[config.mk]
export PLATFORM = ihp-sg13g2
export DESIGN_NAME = bitwise_alu
export DESIGN_NICKNAME = d
export VERILOG_FILES = /design/src/rtl/bitwise_pkg.sv /design/src/rtl/bitwise_core.sv /design/src/rtl/bitwise_alu.sv
export SDC_FILE = /design/constraint.sdc
export NUM_CORES = 1
export LEC_CHECK = 0
export BUFFER_PORTS_ARGS = -buffer_cell sg13g2_buf_4
export CAP_MARGIN = 10
export CORE_MARGIN = 25
export CORE_UTILIZATION = 45
export DETAILED_ROUTE_END_ITERATION = 6
export PLACE_DENSITY = 0.68
export SYNTH_ARGS = -nofsm -noshare
export SYNTH_HDL_FRONTEND = slang
export SYNTH_HIERARCHICAL = 1
export SYNTH_SLANG_ARGS = --single-unit
[constraint.sdc]
create_clock -name clk -period 1.3 [get_ports clk]
set_input_delay 0 -clock clk [delete_from_list [all_inputs] [get_ports clk]]
set_output_delay 0 -clock clk [all_outputs]
set_load 0.03 [all_outputs]
[src/rtl/bitwise_pkg.sv]
// bitwise_pkg: op encodings shared by the bitwise ALU pipeline.
package bitwise_pkg;

   typedef enum logic [2:0] {
      OP_AND  = 3'b000,
      OP_OR   = 3'b001,
      OP_XOR  = 3'b010,
      OP_NAND = 3'b011,
      OP_NOR  = 3'b100,
      OP_XNOR = 3'b101,
      OP_NOTA = 3'b110,
      OP_ACC  = 3'b111
   } op_e;

endpackage

[src/rtl/bitwise_core.sv]
// bitwise_core: combinational op evaluation and result flags.
// Popcount logic exists only when BITWISE_ALU_POPCNT_EN is defined.
module bitwise_core
   import bitwise_pkg::*;
#(
   parameter int WIDTH = 8,
   parameter int CNT_W = $clog2(WIDTH + 1)
) (
   input  logic [WIDTH-1:0] a,
   input  logic [WIDTH-1:0] b,
   input  op_e              op,
   input  logic [WIDTH-1:0] acc,
   output logic [WIDTH-1:0] result,
   output logic             zero,
   output logic             parity,
   output logic [CNT_W-1:0] popcnt
);

   always_comb begin
      result = '0;
      unique case (op)
         OP_AND:  result = a & b;
         OP_OR:   result = a | b;
         OP_XOR:  result = a ^ b;
         OP_NAND: result = ~(a & b);
         OP_NOR:  result = ~(a | b);
         OP_XNOR: result = ~(a ^ b);
         OP_NOTA: result = ~a;
         OP_ACC:  result = acc ^ a;
      endcase
   end

   assign zero   = (result == '0);
   assign parity = ^result;

`ifdef BITWISE_ALU_POPCNT_EN
   always_comb begin
      popcnt = '0;
      for (int i = 0; i < WIDTH; i++) begin
         popcnt = popcnt + CNT_W'(result[i]);
      end
   end
`else
   assign popcnt = '0;
`endif

endmodule

[src/rtl/bitwise_alu.sv]
// bitwise_alu: two-stage valid/ready bitwise ALU with XOR accumulator.
// popcnt is live only when BITWISE_ALU_POPCNT_EN is defined.
module bitwise_alu
   import bitwise_pkg::*;
#(
   parameter  int WIDTH = 8,
   localparam int CNT_W = $clog2(WIDTH + 1)
) (
   input  logic             clk,
   input  logic             rst,
   input  logic             in_valid,
   output logic             in_ready,
   input  logic [WIDTH-1:0] a,
   input  logic [WIDTH-1:0] b,
   input  logic [2:0]       op,
   input  logic             acc_clr,
   output logic             out_valid,
   input  logic             out_ready,
   output logic [WIDTH-1:0] result,
   output logic             zero,
   output logic             parity,
   output logic [CNT_W-1:0] popcnt
);

   logic             r_s1_valid;
   logic [WIDTH-1:0] r_s1_a;
   logic [WIDTH-1:0] r_s1_b;
   op_e              r_s1_op;
   logic             r_out_valid;
   logic [WIDTH-1:0] r_result;
   logic             r_zero;
   logic             r_parity;
   logic [CNT_W-1:0] r_popcnt;
   logic [WIDTH-1:0] r_acc;

   logic             w_s1_en;
   logic             w_s2_en;
   logic             w_move;
   logic [WIDTH-1:0] w_acc_in;
   logic [WIDTH-1:0] w_result;
   logic             w_zero;
   logic             w_parity;
   logic [CNT_W-1:0] w_popcnt;

   assign w_s2_en  = !r_out_valid || out_ready;
   assign w_s1_en  = !r_s1_valid || w_s2_en;
   assign w_move   = w_s2_en && r_s1_valid;
   // A clear in the same cycle as the move is seen before the XOR.
   assign w_acc_in = acc_clr ? '0 : r_acc;

   bitwise_core #(
      .WIDTH (WIDTH),
      .CNT_W (CNT_W)
   ) u_core (
      .a      (r_s1_a),
      .b      (r_s1_b),
      .op     (r_s1_op),
      .acc    (w_acc_in),
      .result (w_result),
      .zero   (w_zero),
      .parity (w_parity),
      .popcnt (w_popcnt)
   );

   always_ff @(posedge clk) begin
      if (rst) begin
         r_s1_valid <= 1'b0;
      end else if (w_s1_en) begin
         r_s1_valid <= in_valid;
         if (in_valid) begin
            r_s1_a  <= a;
            r_s1_b  <= b;
            r_s1_op <= op_e'(op);
         end
      end
   end

   always_ff @(posedge clk) begin
      if (rst) begin
         r_out_valid <= 1'b0;
         r_result    <= '0;
         r_zero      <= 1'b0;
         r_parity    <= 1'b0;
         r_popcnt    <= '0;
      end else if (w_s2_en) begin
         r_out_valid <= r_s1_valid;
         if (r_s1_valid) begin
            r_result <= w_result;
            r_zero   <= w_zero;
            r_parity <= w_parity;
            r_popcnt <= w_popcnt;
         end
      end
   end

   always_ff @(posedge clk) begin
      if (rst) begin
         r_acc <= '0;
      end else if (w_move && r_s1_op == OP_ACC) begin
         r_acc <= w_result;
      end else if (acc_clr) begin
         r_acc <= '0;
      end
   end

   assign in_ready  = w_s1_en;
   assign out_valid = r_out_valid;
   assign result    = r_result;
   assign zero      = r_zero;
   assign parity    = r_parity;
   assign popcnt    = r_popcnt;

endmodule

==> summary.txt, run 1 <==
growth of design area from synthesis to finish - 39.4%
Req. time, crit path - 1.42 ns
chip width - 154 um
post-detail-place hpwl - 7690 um
Final nets - 499
largest net degree at the start of global routing - 9
power per cell area - 565 mW/mm2
Leak - 281 nW
DRT iter0 DRCs - 144
Worst Max-Slew Pin Slew - 0.222 ns
DRC - 0
Tcrit/Tclk final - 1.11
crit-path max FO - 7
Design Power - 3.86 mW
Max Cap Viol - 0
setup_tns - -0.241 ns
min cycle time layout - 1.45 ns
final WL - 9990 um
sequential area share after synthesis - 0.430
peak supply drop - 0.00422 V
CP Capture Type - flop
Metal4 WL - 275 um
ratio of cells with drive above 1 in the final layout - 0.217
endpoints failing setup - 3
CTS max path bufs - 2
Post-DRT Antenna Nets - 0
Ys Warns - 4
Die Ht - 154 um
Root Driver - buf_4
number of antenna diodes - 0
Worst setup SP type - flop
fill count - 540
initial antenna violation count - 0
fmax - 690 MHz
H-tree levels - 3
row cnt - 27
slew margin rel. - 0.911
via count - 2543
WL/cell - 20.8 um
CTS tree - built
vias in the first global route - 2590
Clk Latency, worst-skew pair - 0.24 ns
Clk pin slew, worst setup/hold paths - 0.05 ns
dpl cell area - 0.00618 mm2
GRT Overall Usage - 0.0596
Vias/cell - 5.30
most used cell, CP - xnor2_1
fin area - 0.00683 mm2
critical path class - reg2reg
routed wl Metal3 - 3990 um
Initial Util - 0.463
GRT overflow - 0
Synth cell types - 31
RePlAce Congestion - 0.480
flops & latches, synth - 43
first-pass GRT wire length - 16100 um
clk sinks - 43
final hold violation count - 0
clock skew - 0.0101 ns
CP Cell Sequence - buf_2 > buf_2 > and3_1 > a221oi_1 > a22oi_1 > a21oi_2 > xnor2_1 > xnor2_1 > xnor2_1 > nand3_1 > a21oi_1
final worst setup slack - -0.149 ns
HP Class - in2reg
Syn Inst Count - 306
Worst Path Arrival - 1.57 ns
highest-delay cell along the critical path - dfrbpq_2
fin. max-slew vios - 0
Avg Cell Area, Syn - 16.0 um2
violated checks - setup timing
status - complete, but fails checks
Post-Syn Area - 0.00490 mm2
drt first pass iters - 5
CP Buf/Inv Count - 2
Port Buf Inserts - 39
Routed Metal2 length - 5720 um
RSZ-0062 raised after global routing - yes
total core area - 0.0106 mm2
CTS Buf Count - 9
max-fanout violation count - 0
slowest stage delay, CP - 0.23 ns
CP delay by family, top - compound AO/OA/AOI/OAI gates
number of I/O pins - 40
Die ar. - 0.0238 mm2
Tap Cells - 0
## synth_stat cells
cell type	n	area, um2
a21oi_2	8	116
buf_16	1	45.4
a221oi_1	8	116
inv_1	9	49.0
nor2_1	16	116
dfrbpq_1	43	2110
nand2_1	24	174
nand3b_1	2	25.4
nand2b_1	1	9.07
buf_1	15	109
nor3_2	1	16.3
and2_1	2	18.1
mux2_1	27	490
nor3_1	8	72.6
and3_1	8	102
buf_2	4	36.3
nand3_1	15	136
xnor2_1	6	87.1
buf_4	2	29.0
nor2b_1	24	218
nor4_1	2	21.8
xor2_1	1	14.5
a22oi_1	8	86.8
o21ai_1	30	272
nor2_2	1	10.9
nor2b_2	1	12.7
a21oi_1	32	290
tiehi	1	7.26
buf_8	4	94.3
inv_4	1	10.9
tielo	1	7.26
## final timing paths
| path | from | to | slack (ns) | depth (start not counted) |
|---|---|---|---|---|
| worst min register to register | result[0] | result[0] | 0.31 | 2 |
| worst min-delay path | out_ready | r_s1_valid | 0.03 | 3 |
| worst max-delay path | r_s1_op[1] | parity | -0.15 | 11 |
| worst max register to register | r_s1_op[1] | parity | -0.15 | 11 |
## cells in the final DEF, fill, tap and decap left out, types with 15 or more instances in the layout
cell,netlist,final
nand3_1,15,15
mux2_1,27,27
a21oi_1,32,31
nand2_1,24,23
dfrbpq_1,43,41
buf_4,2,51
dlygate4sd3_1,0,21
tiehi,1,43
o21ai_1,30,30
buf_2,4,18
nor2b_1,24,19
buf_1,15,51
## final cells by class
cell class / instances / area [um2] / area share
multi-input cells: 225 / 2460 / 0.361
flip-flops and latches: 43 / 2110 / 0.309
repair buffers: 139 / 1680 / 0.246
tie cells: 47 / 341 / 0.0499
clock buffers: 11 / 145 / 0.0212
inverters: 10 / 59.9 / 0.00876
clock inverters: 5 / 27.2 / 0.00398
## registers in the layout, summed over array words and instances (netlist names)
name / cells
r_acc: 8
popcnt: 4
r_s1_op: 3
r_s1_b: 8
r_s1_valid: 1
result: 8
zero: 1
r_s1_a: 8
parity: 1
out_valid: 1
## worst reg2reg max path, delay by kind of cell (launching register included)
family / cells / stage delay, ns
compound gates: 4 / 0.41
flops: 1 / 0.23
xor+xnor: 3 / 0.34
buf+inv: 2 / 0.20
simple gates: 2 / 0.16
## what timing repair did
action	4_1_cts	5_1_grt
setup endpoints to repair	5	16
setup buffers	1	1
endpoints found under the hold margin	22	2
hold buffers	20	1
gates resized for setup	11	16
gates cloned	0	0
pin swaps	8	20
## logic make-up after synthesis
group,after synthesis,share of synthesized area
compound gates,86,0.180
xor+xnor,7,0.0207
buf+inv,36,0.0763
flops,43,0.430
mux,27,0.100
other cells,2,0.00296
simple gates,105,0.190
## layer usage
layer | part of all wire | GRT usage
Metal5 | 0 | 0
Metal2 | 0.57 | 0.160
Metal3 | 0.40 | 0.0856
Metal4 | 0.028 | 0.00172
## power by group
part / switching [mW] / internal (mW) / total (mW)
registers: 0.0978 / 1.95 / 2.05
logic: 0.570 / 0.628 / 1.20
clock network: 0.328 / 0.283 / 0.611
total: 0.995 / 2.87 / 3.86
## stage by stage
step	std cells	setup WS [ns]	util	hold slack, ns
finish	480	-0.149	0.646	0.0299
global route	480	-0.264	0.646	0.00557
CTS	478	-0.131	0.638	-0.0931
detailed placement	442	-0.167	0.584	0.161
global placement	442	-0.142	0.584	0.158
floorplan	351	-0.0400	-	0.103
(Power assumes the default switching activity.)
==> inputs of run 2 (changes only) <==
Settings changed: CORE_ASPECT_RATIO set to 0.7.
==> summary.txt, run 2 (synthesized netlist as in run 1, its figures left out) <==
status - complete, but fails checks
violated checks - setup timing
number of I/O pins - 40
fin. max-slew vios - 0
H-tree levels - 3
Initial Util - 0.476
area occupied by multi-input gates - 0.00248 mm2
DRT iter0 DRCs - 166
Post-DRT Antenna Nets - 0
clock skew - 0.0128 ns
final worst setup slack - -0.179 ns
Leak - 263 nW
Worst Hold Endpoint - r_acc[7]
number of antenna diodes - 0
CP Buf/Inv Count - 2
Die ar. - 0.0240 mm2
fill count - 497
most frequent cells in the layout - buf_1, buf_4, tiehi
HP Class - in2reg
Worst Path Arrival - 1.58 ns
CP delay by family, top - compound AO/OA/AOI/OAI gates
CP Cell Sequence - buf_8 > buf_1 > o21ai_1 > a221oi_1 > a22oi_1 > a21oi_2 > xnor2_1 > xnor2_1 > xnor2_1 > nand3_1 > a21oi_1
row cnt - 22
power per cell area - 565 mW/mm2
Clk pin slew, worst setup/hold paths - 0.05 ns
slowest stage delay, CP - 0.21 ns
drt first pass iters - 4
Vias/cell - 5.39
ratio of cells with drive above 1 in the final layout - 0.216
chip width - 175 um
Tcrit/Tclk final - 1.14
setup_tns - -0.462 ns
Clk Latency, worst-skew pair - 0.24 ns
Hold Path Cell Cnt - 3
CTS Buf Count - 9
Worst setup SP type - flop
CTS max path bufs - 2
Req. time, crit path - 1.40 ns
highest-delay cell along the critical path - dfrbpq_2
routed wl Metal3 - 4550 um
post-detail-place hpwl - 7760 um
endpoints failing setup - 7
FF-to-FF End - parity
Max Cap Viol - 0
final hold violation count - 0
largest net degree at the start of global routing - 9
Worst Max-Slew Pin Slew - 0.205 ns
commonest non-fill, non-tap cell in the layout - buf_1
critical path class - reg2reg
WL/cell - 21.0 um
RePlAce Congestion - 0.481
peak supply drop - 0.00717 V
Final nets - 509
initial antenna violation count - 0
Final Instance Count excl. Fillers - 490
vias in the first global route - 2707
crit-path max FO - 7
Tap Cells - 0
Routed Metal2 length - 5390 um
CTS tree - built
min cycle time layout - 1.48 ns
final WL - 10300 um
Reg2Reg Depth - 11
Root Driver - buf_4
growth of design area from synthesis to finish - 40.9%
Place WS - -0.163 ns
placed cell count - 441
R2R Setup Slk - -0.18 ns
CP Capture Type - flop
max-fanout violation count - 0
RSZ-0062 raised after global routing - yes
total core area - 0.0103 mm2
Port Buf Inserts - 39
slew margin rel. - 0.918
first-pass GRT wire length - 16200 um
Worst R2R Start - r_s1_op[1]
Die Ht - 137 um
fmax - 676 MHz
via count - 2642
Design Power - 3.90 mW
hold path start - rst
Metal4 WL - 347 um
Register Area - 0.00211 mm2
most used cell, CP - xnor2_1
GRT overflow - 0
DRC - 0
GRT Overall Usage - 0.0574
clk sinks - 43
-- run 2: cell count changes in the layout (fill, tap and decap cells not counted), sizes merged --
| cell | change |
|---|---|
| dlygate4sd3 | -1 |
| buf | +11 |
-- run 2: worst register-to-register path: stages (launching register included) --
cell	delay, ns
dfrbpq_2	0.21
buf_8	0.09
buf_1	0.08
o21ai_1	0.07
a221oi_1	0.15
a22oi_1	0.12
a21oi_2	0.11
xnor2_1	0.12
xnor2_1	0.12
xnor2_1	0.11
nand3_1	0.08
a21oi_1	0.09
-- run 2: worst max path at each step --
stage               startpoint      to  slack [ns]  cells after the start
global route        r_s1_op[1]  parity       -0.29                     11
CTS                 r_s1_op[1]  parity       -0.13                     11
finish              r_s1_op[1]  parity       -0.18                     11
detailed placement    r_acc[5]  parity       -0.16                     10
global placement    r_s1_op[1]  parity       -0.13                     11
floorplan           r_s1_op[1]  parity       -0.04                     11
-- run 2: final cells by class --
| type | count | share of cell area |
|---|---|---|
| clock inverters | 5 | 0.00394 |
| clock buffers | 11 | 0.0210 |
| multi-input cells | 225 | 0.359 |
| repair buffers | 149 | 0.252 |
| tie cells | 47 | 0.0494 |
| inverters | 10 | 0.00867 |
| flip-flops and latches | 43 | 0.306 |
-- run 2: what timing repair did --
| action | in CTS | in global routing |
|---|---|---|
| gates resized for setup | 10 | 23 |
| pin swaps | 12 | 19 |
| endpoints found under the hold margin | 20 | 0 |
| gates cloned | 0 | 0 |
| setup endpoints to repair | 3 | 14 |
| setup buffers | 5 | 9 |
| hold buffers | 20 | 0 |
-- run 2: layer usage --
layer   share of wire  track usage
Metal2           0.52        0.134
Metal3           0.44       0.0979
Metal4          0.034      0.00219
Metal5              0            0
-- run 2: power breakdown --
part           switching (mW)  total, mW  internal (mW)
sequential             0.0957       2.05           1.96
clock                   0.308      0.591          0.283
combinational           0.595       1.26          0.665
total                   0.998       3.90           2.90
-- run 2: stage by stage --
step	cell area [um2]	hold WS, ns	utilization
2_1_floorplan	5240	0.103	-
3_3_place_gp	6130	0.180	0.595
3_5_place_dp	6130	0.180	0.595
4_1_cts	6720	0.0237	0.652
5_1_grt	6900	0.0160	0.670
6_report	6900	0.0417	0.670
==> inputs of run 3 (changes only) <==
==> constraint.sdc (replaced) <==
create_clock -name clk -period 1.3 [get_ports clk]
set_input_delay 0 -clock clk [delete_from_list [all_inputs] [get_ports clk]]
set_output_delay 0 -clock clk [all_outputs]
set_load 0.05 [all_outputs]
==> summary.txt, run 3 (synthesized netlist as in run 1, its figures left out) <==
peak supply drop - 0.0118 V
max-fanout violation count - 0
Worst Path Arrival - 1.57 ns
CTS max path bufs - 2
clock skew - 0.00713 ns
WL/cell - 22.0 um
fmax - 686 MHz
grt Metal4 use - 0.000915
post-detail-place hpwl - 7980 um
power per cell area - 572 mW/mm2
CP Capture Type - flop
CTS tree - built
RePlAce Congestion - 0.482
min cycle time layout - 1.46 ns
Tap Cells - 0
Root Driver - buf_4
initial antenna violation count - 0
drt first pass iters - 4
Vias/cell - 5.49
most used cell, CP - xnor2_1
GRT Metal2 Usage - 0.146
placed cell count - 436
final worst setup slack - -0.158 ns
Metal3 Use GR - 0.0960
Leak - 273 nW
slowest stage delay, CP - 0.24 ns
Clk pin slew, worst setup/hold paths - 0.05 ns
GRT overflow - 0
Worst Max-Slew Pin Slew - 0.197 ns
chip width - 175 um
Final Instance Count excl. Fillers - 477
Worst setup SP type - flop
CP Cell Sequence - and2_2 > a221oi_1 > a22oi_1 > a21oi_2 > xnor2_1 > xnor2_1 > xnor2_1 > nand3_1 > a21oi_1
Setup crit end - parity
Port Buf Inserts - 39
R2R Setup Slk - -0.16 ns
endpoints failing setup - 6
HP Class - in2reg
slew margin rel. - 0.921
highest-delay cell along the critical path - dfrbpq_2
Reg2Reg Depth - 9
fin. max-slew vios - 0
violated checks - setup timing
largest net degree at the start of global routing - 9
Core Util, Final - 0.648
first-pass GRT wire length - 16500 um
DRT iter0 DRCs - 227
Die ar. - 0.0240 mm2
growth of design area from synthesis to finish - 36.1%
vias in the first global route - 2656
critical path class - reg2reg
total core area - 0.0103 mm2
clk sinks - 43
number of antenna diodes - 0
Die Ht - 137 um
GRT Overall Usage - 0.0594
Max Cap Viol - 0
Initial Util - 0.476
Final nets - 496
via count - 2621
most frequent cells in the layout - buf_1, buf_4, tiehi
commonest non-fill, non-tap cell in the layout - buf_1
crit-path max FO - 8
RSZ-0062 raised after global routing - yes
Req. time, crit path - 1.42 ns
Tcrit/Tclk final - 1.12
row cnt - 22
Clk Latency, worst-skew pair - 0.24 ns
Worst R2R Start - r_s1_op[1]
Post-DRT Antenna Nets - 0
ratio of cells with drive above 1 in the final layout - 0.199
Crit. Startpoint - r_s1_op[1]
FF-to-FF End - parity
H-tree levels - 3
number of I/O pins - 40
status - complete, but fails checks
final hold violation count - 0
final WL - 10500 um
DRC - 0
CTS Buf Count - 9
setup_tns - -0.407 ns
grt peak-use layer - Metal2
-- run 3: cell types whose count changed in the layout (fill, tap and decap cells not counted), moves of 3 or more --
cell / change
nor2b_1: +5
nor2b_2: -5
buf_2: +3
buf_1: -10
buf_8: -6
-- run 3: worst min path at each step --
stage | startpoint | to | slack [ns] | cells after the start
floorplan | in_valid | r_s1_valid | 0.10 | 2
global placement | in_valid | r_s1_valid | 0.18 | 3
global route | out_ready | r_s1_valid | 0.03 | 3
CTS | out_ready | r_s1_valid | 0.04 | 3
finish | out_ready | r_s1_valid | 0.04 | 3
detailed placement | in_valid | r_s1_valid | 0.19 | 3
-- run 3: worst max-delay path, delay by kind of cell, from the launching register on --
family / cells / cell delay (ns)
xor+xnor: 3 / 0.33
simple gates: 2 / 0.25
flops: 1 / 0.24
compound gates: 4 / 0.50
-- run 3: timing repair --
action                     in CTS  in global routing
resized for setup               5                 14
setup endpoints to repair       3                 19
pin swaps                       4                 13
hold endpoints to repair       20                  0
hold buffers                   20                  0
setup buffers                   3                  2
-- run 3: where the power goes --
group	switching, mW	internal [mW]
registers	0.101	1.96
clock network	0.313	0.283
logic	0.596	0.570
total	1.01	2.81
-- run 3: layout make-up --
type	instances	area (um2)
clock inverters	5	27.2
clock buffers	11	145
multi-input cells	225	2430
inverters	10	59.9
flip-flops and latches	43	2110
repair buffers	136	1550
fillers	519	3630
tie cells	47	341
-- run 3: through the flow --
step | setup WS, ns | area, um2 | total power [mW] | hold slack, ns
final | -0.158 | 6670 | 3.82 | 0.0429
after global placement | -0.104 | 6050 | 3.09 | 0.176
after global routing | -0.250 | 6670 | 4.01 | 0.0290
after CTS | -0.121 | 6580 | 3.78 | 0.0365
after floorplan | -0.0400 | 5240 | 2.79 | 0.103
after detailed placement | -0.182 | 6050 | 3.12 | 0.187
-- run 3: layer usage --
layer   part of all wire  wire, um
Metal5            0.0073        77
Metal2              0.52      5440
Metal3              0.43      4470
Metal4             0.048       507
